### src/rtl/elevator_pkg.sv
`default_nettype none
// ============================================================================
// Module   : elevator_pkg
// Brief    : Shared types and constants for the floor request scheduler.
// Revision : 1.0
// ============================================================================
package elevator_pkg;

    localparam int   c_DEF_NUM_FLOORS = 10;
    localparam int   c_DEF_FLOOR_W    = 4;
    localparam int   c_FLOOR_CODE_W   = 5;

    localparam logic c_DIR_UP   = 1'b1;
    localparam logic c_DIR_DOWN = 1'b0;

    typedef enum logic [1:0] {
        IDLE = 2'd0,
        MOVE = 2'd1,
        DOOR = 2'd2
    } state_t;

endpackage
`default_nettype wire

### src/rtl/call_sync_edge.sv
`default_nettype none
// ============================================================================
// Module   : call_sync_edge
// Brief    : 2-FF synchroniser plus rising-edge detector for floor-call inputs.
// Revision : 1.0
// ============================================================================
module call_sync_edge
    import elevator_pkg::*;
#(
    parameter int NUM_FLOORS = c_DEF_NUM_FLOORS
) (
    input  logic                  clk,
    input  logic                  reset,
    input  logic [NUM_FLOORS-1:0] call_btn,
    output logic [NUM_FLOORS-1:0] set
);

    logic [NUM_FLOORS-1:0] r_sync1;
    logic [NUM_FLOORS-1:0] r_sync2;
    logic [NUM_FLOORS-1:0] r_sync3;

    always_ff @(posedge clk) begin
        if (reset) begin
            r_sync1 <= '0;
            r_sync2 <= '0;
            r_sync3 <= '0;
        end else begin
            r_sync1 <= call_btn;
            r_sync2 <= r_sync1;
            r_sync3 <= r_sync2;
        end
    end

    // A held switch yields a single one-cycle pulse.
    assign set = r_sync2 & ~r_sync3;

endmodule
`default_nettype wire

### src/rtl/floor_request_scheduler.sv
`default_nettype none
// ============================================================================
// Module   : floor_request_scheduler
// Brief    : SCAN-ordered elevator scheduler with travel timing and door dwell.
// Revision : 1.0
// ============================================================================
module floor_request_scheduler
    import elevator_pkg::*;
#(
    parameter int NUM_FLOORS      = c_DEF_NUM_FLOORS,
    parameter int FLOOR_W         = c_DEF_FLOOR_W,
    parameter int TICKS_PER_FLOOR = 100_000_000,
    parameter int DOOR_TICKS      = 200_000_000
) (
    input  logic                      clk,
    input  logic                      reset,
    input  logic [NUM_FLOORS-1:0]     call_btn,
    output logic [c_FLOOR_CODE_W-1:0] floor_code,
    output logic [FLOOR_W-1:0]        cur_floor,
    output logic [NUM_FLOORS-1:0]     pending,
    output logic                      moving,
    output logic                      dir_up,
    output logic                      door_open
);

    localparam int c_TICK_MAX = (TICKS_PER_FLOOR > DOOR_TICKS) ? TICKS_PER_FLOOR : DOOR_TICKS;
    localparam int c_TIMER_W  = (c_TICK_MAX > 1) ? $clog2(c_TICK_MAX) : 1;
    localparam logic [c_TIMER_W-1:0] c_MOVE_LAST = c_TIMER_W'(TICKS_PER_FLOOR - 1);
    localparam logic [c_TIMER_W-1:0] c_DOOR_LAST = c_TIMER_W'(DOOR_TICKS - 1);

    state_t                      r_state;
    logic [c_TIMER_W-1:0]        r_timer;
    logic [FLOOR_W-1:0]          r_cur_floor;
    logic [NUM_FLOORS-1:0]       r_pending;
    logic                        r_dir_up;
    logic                        r_eval;
    logic                        r_moving;
    logic                        r_door_open;
    logic [c_FLOOR_CODE_W-1:0]   r_floor_code;

    state_t                      w_state_next;
    logic [c_TIMER_W-1:0]        w_timer_next;
    logic [FLOOR_W-1:0]          w_floor_next;
    logic                        w_dir_next;
    logic                        w_eval_next;
    logic                        w_step;
    logic [NUM_FLOORS-1:0]       w_set;
    logic [NUM_FLOORS-1:0]       w_clr;
    logic [NUM_FLOORS-1:0]       w_suppress;
    logic [NUM_FLOORS-1:0]       w_cur_onehot;
    logic [NUM_FLOORS-1:0]       w_pending_next;
    logic                        w_above;
    logic                        w_below;
    logic                        w_here;
    logic                        w_press_here;
    logic                        w_ahead;
    logic                        w_behind;

    call_sync_edge #(
        .NUM_FLOORS (NUM_FLOORS)
    ) u_call_sync_edge (
        .clk      (clk),
        .reset    (reset),
        .call_btn (call_btn),
        .set      (w_set)
    );

    always_comb begin
        w_above      = 1'b0;
        w_below      = 1'b0;
        w_cur_onehot = '0;
        for (int j = 0; j < NUM_FLOORS; j++) begin
            if (j == int'(r_cur_floor)) w_cur_onehot[j] = 1'b1;
            if (r_pending[j] && (j > int'(r_cur_floor))) w_above = 1'b1;
            if (r_pending[j] && (j < int'(r_cur_floor))) w_below = 1'b1;
        end
    end

    assign w_here         = |(r_pending & w_cur_onehot);
    assign w_press_here   = |(w_set & w_cur_onehot);
    assign w_ahead        = r_dir_up ? w_above : w_below;
    assign w_behind       = r_dir_up ? w_below : w_above;
    // A re-press at the open floor only extends the dwell.
    assign w_suppress     = (r_state == DOOR) ? w_cur_onehot : '0;
    assign w_pending_next = (r_pending & ~w_clr) | (w_set & ~w_suppress);

    always_comb begin
        w_state_next = r_state;
        w_timer_next = r_timer + c_TIMER_W'(1);
        w_floor_next = r_cur_floor;
        w_dir_next   = r_dir_up;
        w_eval_next  = 1'b0;
        w_step       = 1'b0;
        w_clr        = '0;
        case (r_state)
            IDLE: begin
                w_timer_next = '0;
                if (w_here) begin
                    w_clr        = w_cur_onehot;
                    w_state_next = DOOR;
                end else if (w_above && (r_dir_up || !w_below)) begin
                    w_dir_next   = c_DIR_UP;
                    w_state_next = MOVE;
                end else if (w_below) begin
                    w_dir_next   = c_DIR_DOWN;
                    w_state_next = MOVE;
                end
            end
            MOVE: begin
                if (r_timer == c_MOVE_LAST) w_timer_next = '0;
                if (r_eval && w_here) begin
                    w_clr        = w_cur_onehot;
                    w_state_next = DOOR;
                    w_timer_next = '0;
                end else if (r_eval && !w_ahead && !w_behind) begin
                    w_state_next = IDLE;
                    w_timer_next = '0;
                end else begin
                    if (r_eval && !w_ahead) w_dir_next = ~r_dir_up;
                    // The evaluation cycle never steps, so a decision always sees the new floor.
                    if (!r_eval && (r_timer == c_MOVE_LAST)) begin
                        w_step       = 1'b1;
                        w_eval_next  = 1'b1;
                        w_floor_next = r_dir_up ? (r_cur_floor + FLOOR_W'(1))
                                                : (r_cur_floor - FLOOR_W'(1));
                    end
                end
            end
            DOOR: begin
                if (w_press_here) begin
                    w_timer_next = '0;
                end else if (r_timer == c_DOOR_LAST) begin
                    w_state_next = IDLE;
                    w_timer_next = '0;
                end
            end
            default: begin
                w_state_next = IDLE;
                w_timer_next = '0;
            end
        endcase
    end

    always_ff @(posedge clk) begin
        if (reset) begin
            r_state      <= IDLE;
            r_timer      <= '0;
            r_cur_floor  <= '0;
            r_pending    <= '0;
            r_dir_up     <= c_DIR_UP;
            r_eval       <= 1'b0;
            r_moving     <= 1'b0;
            r_door_open  <= 1'b0;
            r_floor_code <= '0;
        end else begin
            r_state      <= w_state_next;
            r_timer      <= w_timer_next;
            r_cur_floor  <= w_floor_next;
            r_pending    <= w_pending_next;
            r_dir_up     <= w_dir_next;
            r_eval       <= w_eval_next;
            r_moving     <= (w_state_next == MOVE);
            r_door_open  <= (w_state_next == DOOR);
            r_floor_code <= c_FLOOR_CODE_W'(w_floor_next);
        end
    end

    always_ff @(posedge clk) begin
        if (!reset && w_step) begin
            assert (r_dir_up ? (int'(r_cur_floor) < NUM_FLOORS - 1) : (r_cur_floor != '0));
        end
    end

    assign floor_code = r_floor_code;
    assign cur_floor  = r_cur_floor;
    assign pending    = r_pending;
    assign moving     = r_moving;
    assign dir_up     = r_dir_up;
    assign door_open  = r_door_open;

endmodule
`default_nettype wire

### config.mk
export PLATFORM = ihp-sg13g2
export DESIGN_NAME = floor_request_scheduler
export DESIGN_NICKNAME = d
export VERILOG_FILES = /design/src/rtl/elevator_pkg.sv /design/src/rtl/call_sync_edge.sv /design/src/rtl/floor_request_scheduler.sv
export SDC_FILE = /design/constraint.sdc
export NUM_CORES = 1
export LEC_CHECK = 0
export BUFFER_PORTS_ARGS = -buffer_cell sg13g2_buf_2
export CAP_MARGIN = 10
export CORE_MARGIN = 22
export CORE_UTILIZATION = 54
export CTS_BUF_LIST = sg13g2_buf_16
export DETAILED_ROUTE_END_ITERATION = 6
export PLACE_DENSITY = 0.78
export RECOVER_POWER = 25
export SYNTH_ARGS = -nofsm -noshare
export SYNTH_HDL_FRONTEND = slang
export SYNTH_SLANG_ARGS = --single-unit
### constraint.sdc
create_clock -name clk -period 1.6 [get_ports clk]
set_clock_uncertainty 0.05 [all_clocks]
set_input_delay 0.08 -clock clk [delete_from_list [all_inputs] [get_ports clk]]
set_output_delay 0.08 -clock clk [all_outputs]
set_load 0.02 [all_outputs]
# Word level (Yosys, flattened, before mapping)

Index checks and enable logic that the tools add are counted.

Order comparisons: 19
Reduce and logical (&&, ||, !) cells: 36
Eq/ne operators: 20
Divide/modulo/power cells: 0
Add/subtract/negate cells: 3
Shifts and indexed selects: 0
Bitwise operators: 11
Muxes and demuxes: 62
Multiply operators: 0

Operators with widths:

| cell                                                                           | number |
|---|---|
| 28-bit two-way mux                                                             | 5 |
| 28-bit one-hot mux with 2 select lines                                         | 1 |
| 10-bit AND                                                                     | 5 |
| 1-bit two-way mux                                                              | 38 |
| 10-bit two-way mux                                                             | 3 |
| 10-bit inverter                                                                | 3 |
| 28-bit by 1-bit adder with 28-bit output, second input constant                | 1 |
| 28-bit by 27-bit == test with 1-bit output, second input constant              | 1 |
| 28-bit == test, second input constant                                          | 1 |
| 4-bit == test, first input constant                                            | 6 |
| 1-bit logical AND                                                              | 24 |
| 4-bit two-way mux                                                              | 5 |
| 10-bit one-hot mux with 2 select lines                                         | 1 |
| 10-bit OR reduction                                                            | 2 |
| 3-bit by 4-bit greater-than comparator with 1-bit output, first input constant | 4 |
| 3-bit by 4-bit < comparator with 1-bit output, first input constant            | 4 |
| 2-bit two-way mux                                                              | 7 |
| 10-bit bitwise OR                                                              | 1 |
| 3-bit by 4-bit == test with 1-bit output, first input constant                 | 2 |
| 2-bit by 4-bit greater-than comparator with 1-bit output, first input constant | 2 |
| 4-bit greater-than comparator, first input constant                            | 2 |
| 1-bit by 4-bit < comparator with 1-bit output, first input constant            | 2 |
| 2-bit by 4-bit < comparator with 1-bit output, first input constant            | 2 |
| 4-bit < comparator, first input constant                                       | 2 |
| other kinds (18)                                                               | 27 |

Bits in read-only memories: 0
Memories: 0
Output and inout bits: 22
Logic and storage cells: 163
RAM bits: 0
Register bits: 79
Latch bits: 0

# Depth between registers and ports, before layout

Word-level depth: 20
Gate-level depth with buffers: 11
Gate-level depth less buffers: 7

# Cells and area by module

Synthesis repeated with hierarchy kept, for this count alone.

Cells, all modules: 438
Area total of the unflattened synthesis: 7350.0 µm²

By module, submodules not included:

| module                  | sequential area each (µm²) | times used | area each (µm²) | cells each |
|---|---|---|---|---|
| floor_request_scheduler | 2253.5                     | 1          | 5330.6          | 364 |
| call_sync_edge          | 1469.7                     | 1          | 2019.4          | 74 |

# Least setup slack after synthesis

No wires, ideal clock.

Path type: flip-flop to flip-flop
Start point: reg floor_code[0] (netlist name)
End point: reg r_timer[14]
Path buffers: 3
Slack: 18 ps
Arrival time: 1404 ps
Data required time: 1422 ps
Clock period less this slack: 1582 ps
Cell stages (with the launch flop): 11
Cell sequence: dfrbpq_1 buf_8 or2_1 buf_4 o21ai_1 a22oi_1 nor4_2 nand2_2 a221oi_1 buf_8 nor4_2

RTL lines:

| item                   | line                           | RTL |
|---|---|---|
| end signal: assignment | floor_request_scheduler.sv:157 | `r_timer <= w_timer_next;` |
| end: declaration       | floor_request_scheduler.sv:32  | `logic [c_TIMER_W-1:0] r_timer;` |

# Worst setup path in the final report

Start point: reg r_pending[6], in the netlist pending[6]
End point: reg r_timer[6]

Word-level cells in the longest chain between the ends: 12

RTL lines:

| item                                              | line                                                         | RTL |
|---|---|---|
| start: declaration                                | floor_request_scheduler.sv:34                                | `logic [NUM_FLOORS-1:0] r_pending;` |
| start signal: assignment                          | floor_request_scheduler.sv:159                               | `r_pending <= w_pending_next;` |
| 1-bit logical AND (on tied branches)              | floor_request_scheduler.sv:75, floor_request_scheduler.sv:74 |  |
| 1-bit two-way mux (on tied branches) (4 in a row) | floor_request_scheduler.sv:75, floor_request_scheduler.sv:74 |  |
| 1-bit two-way mux                                 | floor_request_scheduler.sv:81                                | `assign w_ahead = r_dir_up ? w_above : w_below;` |
| 1-bit zero test                                   | floor_request_scheduler.sv:115                               | `end else if (r_eval && !w_ahead && !w_behind) begin` |
| 1-bit logical AND (2 in a row)                    | floor_request_scheduler.sv:115                               |  |
| 28-bit two-way mux                                | floor_request_scheduler.sv:115                               |  |
| 28-bit two-way mux (*)                            | floor_request_scheduler.sv:111                               | `if (r_eval && w_here) begin` |
| 28-bit one-hot mux with 2 select lines (*)        | floor_request_scheduler.sv:95                                | `case (r_state)` |

Mark *: on every way between the ends. The rest lies on a longest branch, timed or not.
A chain may end at the register's enable or synchronous reset.

==> results.json <==
{
  "cpPeakStageDelay_ps": 220,
  "layout.nets": 639,
  "yosysUniqueCellTypes": 39,
  "route.detailed.drc": 0,
  "worst_setup_path_end_kind": "flip-flop",
  "grt_pass1_vias": 3679,
  "failed_checks": "fanout limit, setup timing",
  "clockBufferDepth": 2,
  "min_path_type": "primary input to flip-flop",
  "clk_latency_ps": 210,
  "htreeDepth": 4,
  "num_tap_cells": 0,
  "drive_above_1_share": 0.1844,
  "routed_wl_um": 14210,
  "drtIter0Drc": 327,
  "path_common_cell": "a221oi_1",
  "ios": 34,
  "wirelength_metal2_um": 7606,
  "cp.arrival_ps": 1650,
  "dieWidth_um": 162.4,
  "wl_metal4_um": 761,
  "dp_slack_ps": -60.82,
  "synth_area_mm2": 0.007573,
  "hpwl_um": 10100,
  "seq_area_frac_synth": 0.4916,
  "port_buffers": 32,
  "drt-pass1-iter-count": 5,
  "crit_required_ps": 1630,
  "finalMaxSlewViolations": 0,
  "rsz0062_at_grt": "yes",
  "final_core_util": 0.7158,
  "setup_viol": 6,
  "routed-wl-metal3_um": 5805,
  "finalCritPeriodShare": 1.009,
  "antenna_found_initial": 0,
  "run_status": "finished with violations",
  "grt_max_degree": 17,
  "path_cells": "or4_1 -> a221oi_1 -> o21ai_1 -> nor4_2 -> nand2_2 -> a221oi_1 -> buf_8 -> buf_2 -> nor3_2",
  "cts_inserted_buffers": 17,
  "ir_drop_v": 0.006566,
  "cts_tree": "done",
  "start_util": 0.5473,
  "num_rows": 31,
  "grt_pass1_wl_um": 22500,
  "grt_use_total": 0.07393,
  "diodes": 0,
  "clk_pin_slew_ps": 20,
  "fin_crit_ps": 1615,
  "crit_path_start_kind": "flip-flop",
  "critPathKind": "flip-flop to flip-flop",
  "wl_per_cell_um": 22.59,
  "drv_fanout": 1,
  "cts.sinks": 76,
  "fp.dieH_um": 162.4,
  "p_per_area_mw_per_mm2": 518.1,
  "worst_slew_pin_slew_ps": 246.6,
  "cap_violations": 0,
  "clock-root-buffer": "buf_16",
  "slew_headroom": 0.9016,
  "slowest_stage": "a221oi_1",
  "p_leak_nw": 321.6,
  "synth_area_per_cell_um2": 17.06,
  "core_area_mm2": 0.01384,
  "viasPerCell": 5.876,
  "hold_viol": 0,
  "fin_ws_ps": -14.66,
  "overflow": 0,
  "fillCellCount": 581,
  "synth_seq_cells": 76,
  "ant_nets": 0,
  "synth_warnings": 1,
  "dieArea_mm2": 0.02638,
  "fmax_ghz": 0.6193,
  "syn-instance-count": 444,
  "path_max_fanout": 8,
  "vias": 3696,
  "finalSetupTns_ps": -48.40,
  "place.gp.congestion": 0.5468,
  "syn_to_final_growth_pct": 30.79
}
final cells by class:
cell class	instances	area (um2)	area share
clock buffer	17	771.1	0.07785
clock inverter	4	21.77	0.002198
inverter	22	127.0	0.01282
multi-input combinational	309	3455	0.3488
sequential	76	3738	0.3774
tie	77	558.8	0.05642
timing repair buffer	124	1234	0.1246
metrics by stage:
stage               total power, mW  cell area (um2)  hold slack [ps]  instances
finish                        5.132             9905            68.05        629
global route                  5.266             9905            82.63        629
CTS                           5.106             9564            3.791        616
detailed placement            2.922             8495            183.4        576
global placement              2.915             8495            182.7        576
floorplan                     2.839             8118            120.1        519
report_power, final:
| group | internal [mW] | switching [mW] |
|---|---|---|
| combinational | 0.150 | 0.182 |
| clock | 1.54 | 0.612 |
| sequential | 2.63 | 0.0221 |
| total | 4.32 | 0.816 |
synthesized netlist by cell type:
| master | count | area share |
|---|---|---|
| a21o_1 | 5 | 0.0084 |
| a21oi_1 | 14 | 0.017 |
| a21oi_2 | 2 | 0.0038 |
| a221oi_1 | 13 | 0.025 |
| a22oi_1 | 9 | 0.013 |
| and2_1 | 6 | 0.0072 |
| and3_1 | 3 | 0.0050 |
| and4_1 | 3 | 0.0058 |
| buf_1 | 20 | 0.019 |
| buf_2 | 5 | 0.0060 |
| buf_4 | 4 | 0.0077 |
| buf_8 | 6 | 0.019 |
| dfrbpq_1 | 76 | 0.49 |
| inv_1 | 21 | 0.015 |
| inv_4 | 1 | 0.0014 |
| mux2_1 | 4 | 0.0096 |
| nand2_1 | 24 | 0.023 |
| nand2_2 | 1 | 0.0014 |
| nand2b_1 | 4 | 0.0048 |
| nand2b_2 | 1 | 0.0019 |
| nand3_1 | 9 | 0.011 |
| nand3b_1 | 1 | 0.0017 |
| nand4_1 | 16 | 0.023 |
| nor2_1 | 25 | 0.024 |
| nor2_2 | 1 | 0.0014 |
| nor2b_1 | 48 | 0.058 |
| nor2b_2 | 1 | 0.0017 |
| nor3_1 | 31 | 0.037 |
| nor3_2 | 7 | 0.015 |
| nor4_1 | 7 | 0.010 |
| nor4_2 | 9 | 0.026 |
| o21ai_1 | 20 | 0.024 |
| or2_1 | 7 | 0.0084 |
| or3_1 | 2 | 0.0034 |
| or4_1 | 4 | 0.0077 |
| tiehi | 1 | 0.00096 |
| tielo | 1 | 0.00096 |
| xnor2_1 | 17 | 0.033 |
| xor2_1 | 15 | 0.029 |
path summary, 6_finish.rpt:
check | start | end | slack (ps) | cells past startpoint
max | pending[6] | r_timer[6] | -10 | 9
min | reset | r_eval | 70 | 2
max reg2reg | pending[6] | r_timer[6] | -10 | 9
min reg2reg | u_call_sync_edge.r_sync1[4] | u_call_sync_edge.r_sync2[4] | 210 | 1
cell usage in the layout (no fill, tap or decap), types with 4 or more instances in the layout:
cell type	n
inv_1	24
a21oi_1	13
o21ai_1	20
a22oi_1	9
or4_1	4
mux2_1	4
a221oi_1	13
dfrbpq_2	8
dfrbpq_1	68
nor4_2	11
buf_16	18
a21o_1	5
and2_1	5
nor2_1	23
nor2b_1	47
nand4_1	16
nand2_1	24
nor3_1	18
xnor2_1	17
or2_1	7
dlygate4sd3_1	10
tiehi	76
nor3_2	20
nand3_1	9
buf_1	67
buf_2	37
nor4_1	5
xor2_1	15
buf_8	8
nand2b_1	4
registers in the layout, summed over array words and instances, names as in the netlist:
signal,cells
dir_up,1
floor_code,4
pending,10
r_eval,1
r_state,2
r_timer,28
u_call_sync_edge.r_sync1,10
u_call_sync_edge.r_sync2,10
u_call_sync_edge.r_sync3,10
layer usage:
| layer | vias to the layer above | global-route usage | share of wire |
|---|---|---|---|
| Metal3 | 162 | 0.1093 | 0.41 |
| Metal2 | 1638 | 0.1949 | 0.54 |
| Metal4 | 6 | 0.002087 | 0.054 |
| Metal1 | 1890 | - | - |
| Metal5 | - | 0 | 0.0023 |
what timing repair did:
action                                  CTS  global route
pin swaps                                 5            31
hold endpoints to repair                 10             0
resized for setup                        13            37
endpoints found under the setup margin   23            37
hold buffers                             10             0
setup buffers                             9            15
critical path: cells and delay by family (launching register included):
family	cells	cell delay (ps)
flip-flops	1	180
AO/OA/AOI/OAI	3	490
AND/OR/NAND/NOR	4	540
buffers and inverters	2	230
cell families (layout without fill, tap and decap cells):
family / count (synthesis) / in the layout / synth area share
other: 2 / 77 / 0.001917
AND/OR/NAND/NOR: 210 / 210 / 0.2767
XOR/XNOR: 32 / 32 / 0.06133
AO/OA/AOI/OAI: 63 / 63 / 0.09076
multiplexers: 4 / 4 / 0.009584
flip-flops: 76 / 76 / 0.4916
buffers and inverters: 57 / 167 / 0.06804
No activity file was read; power rests on OpenSTA's default activity.
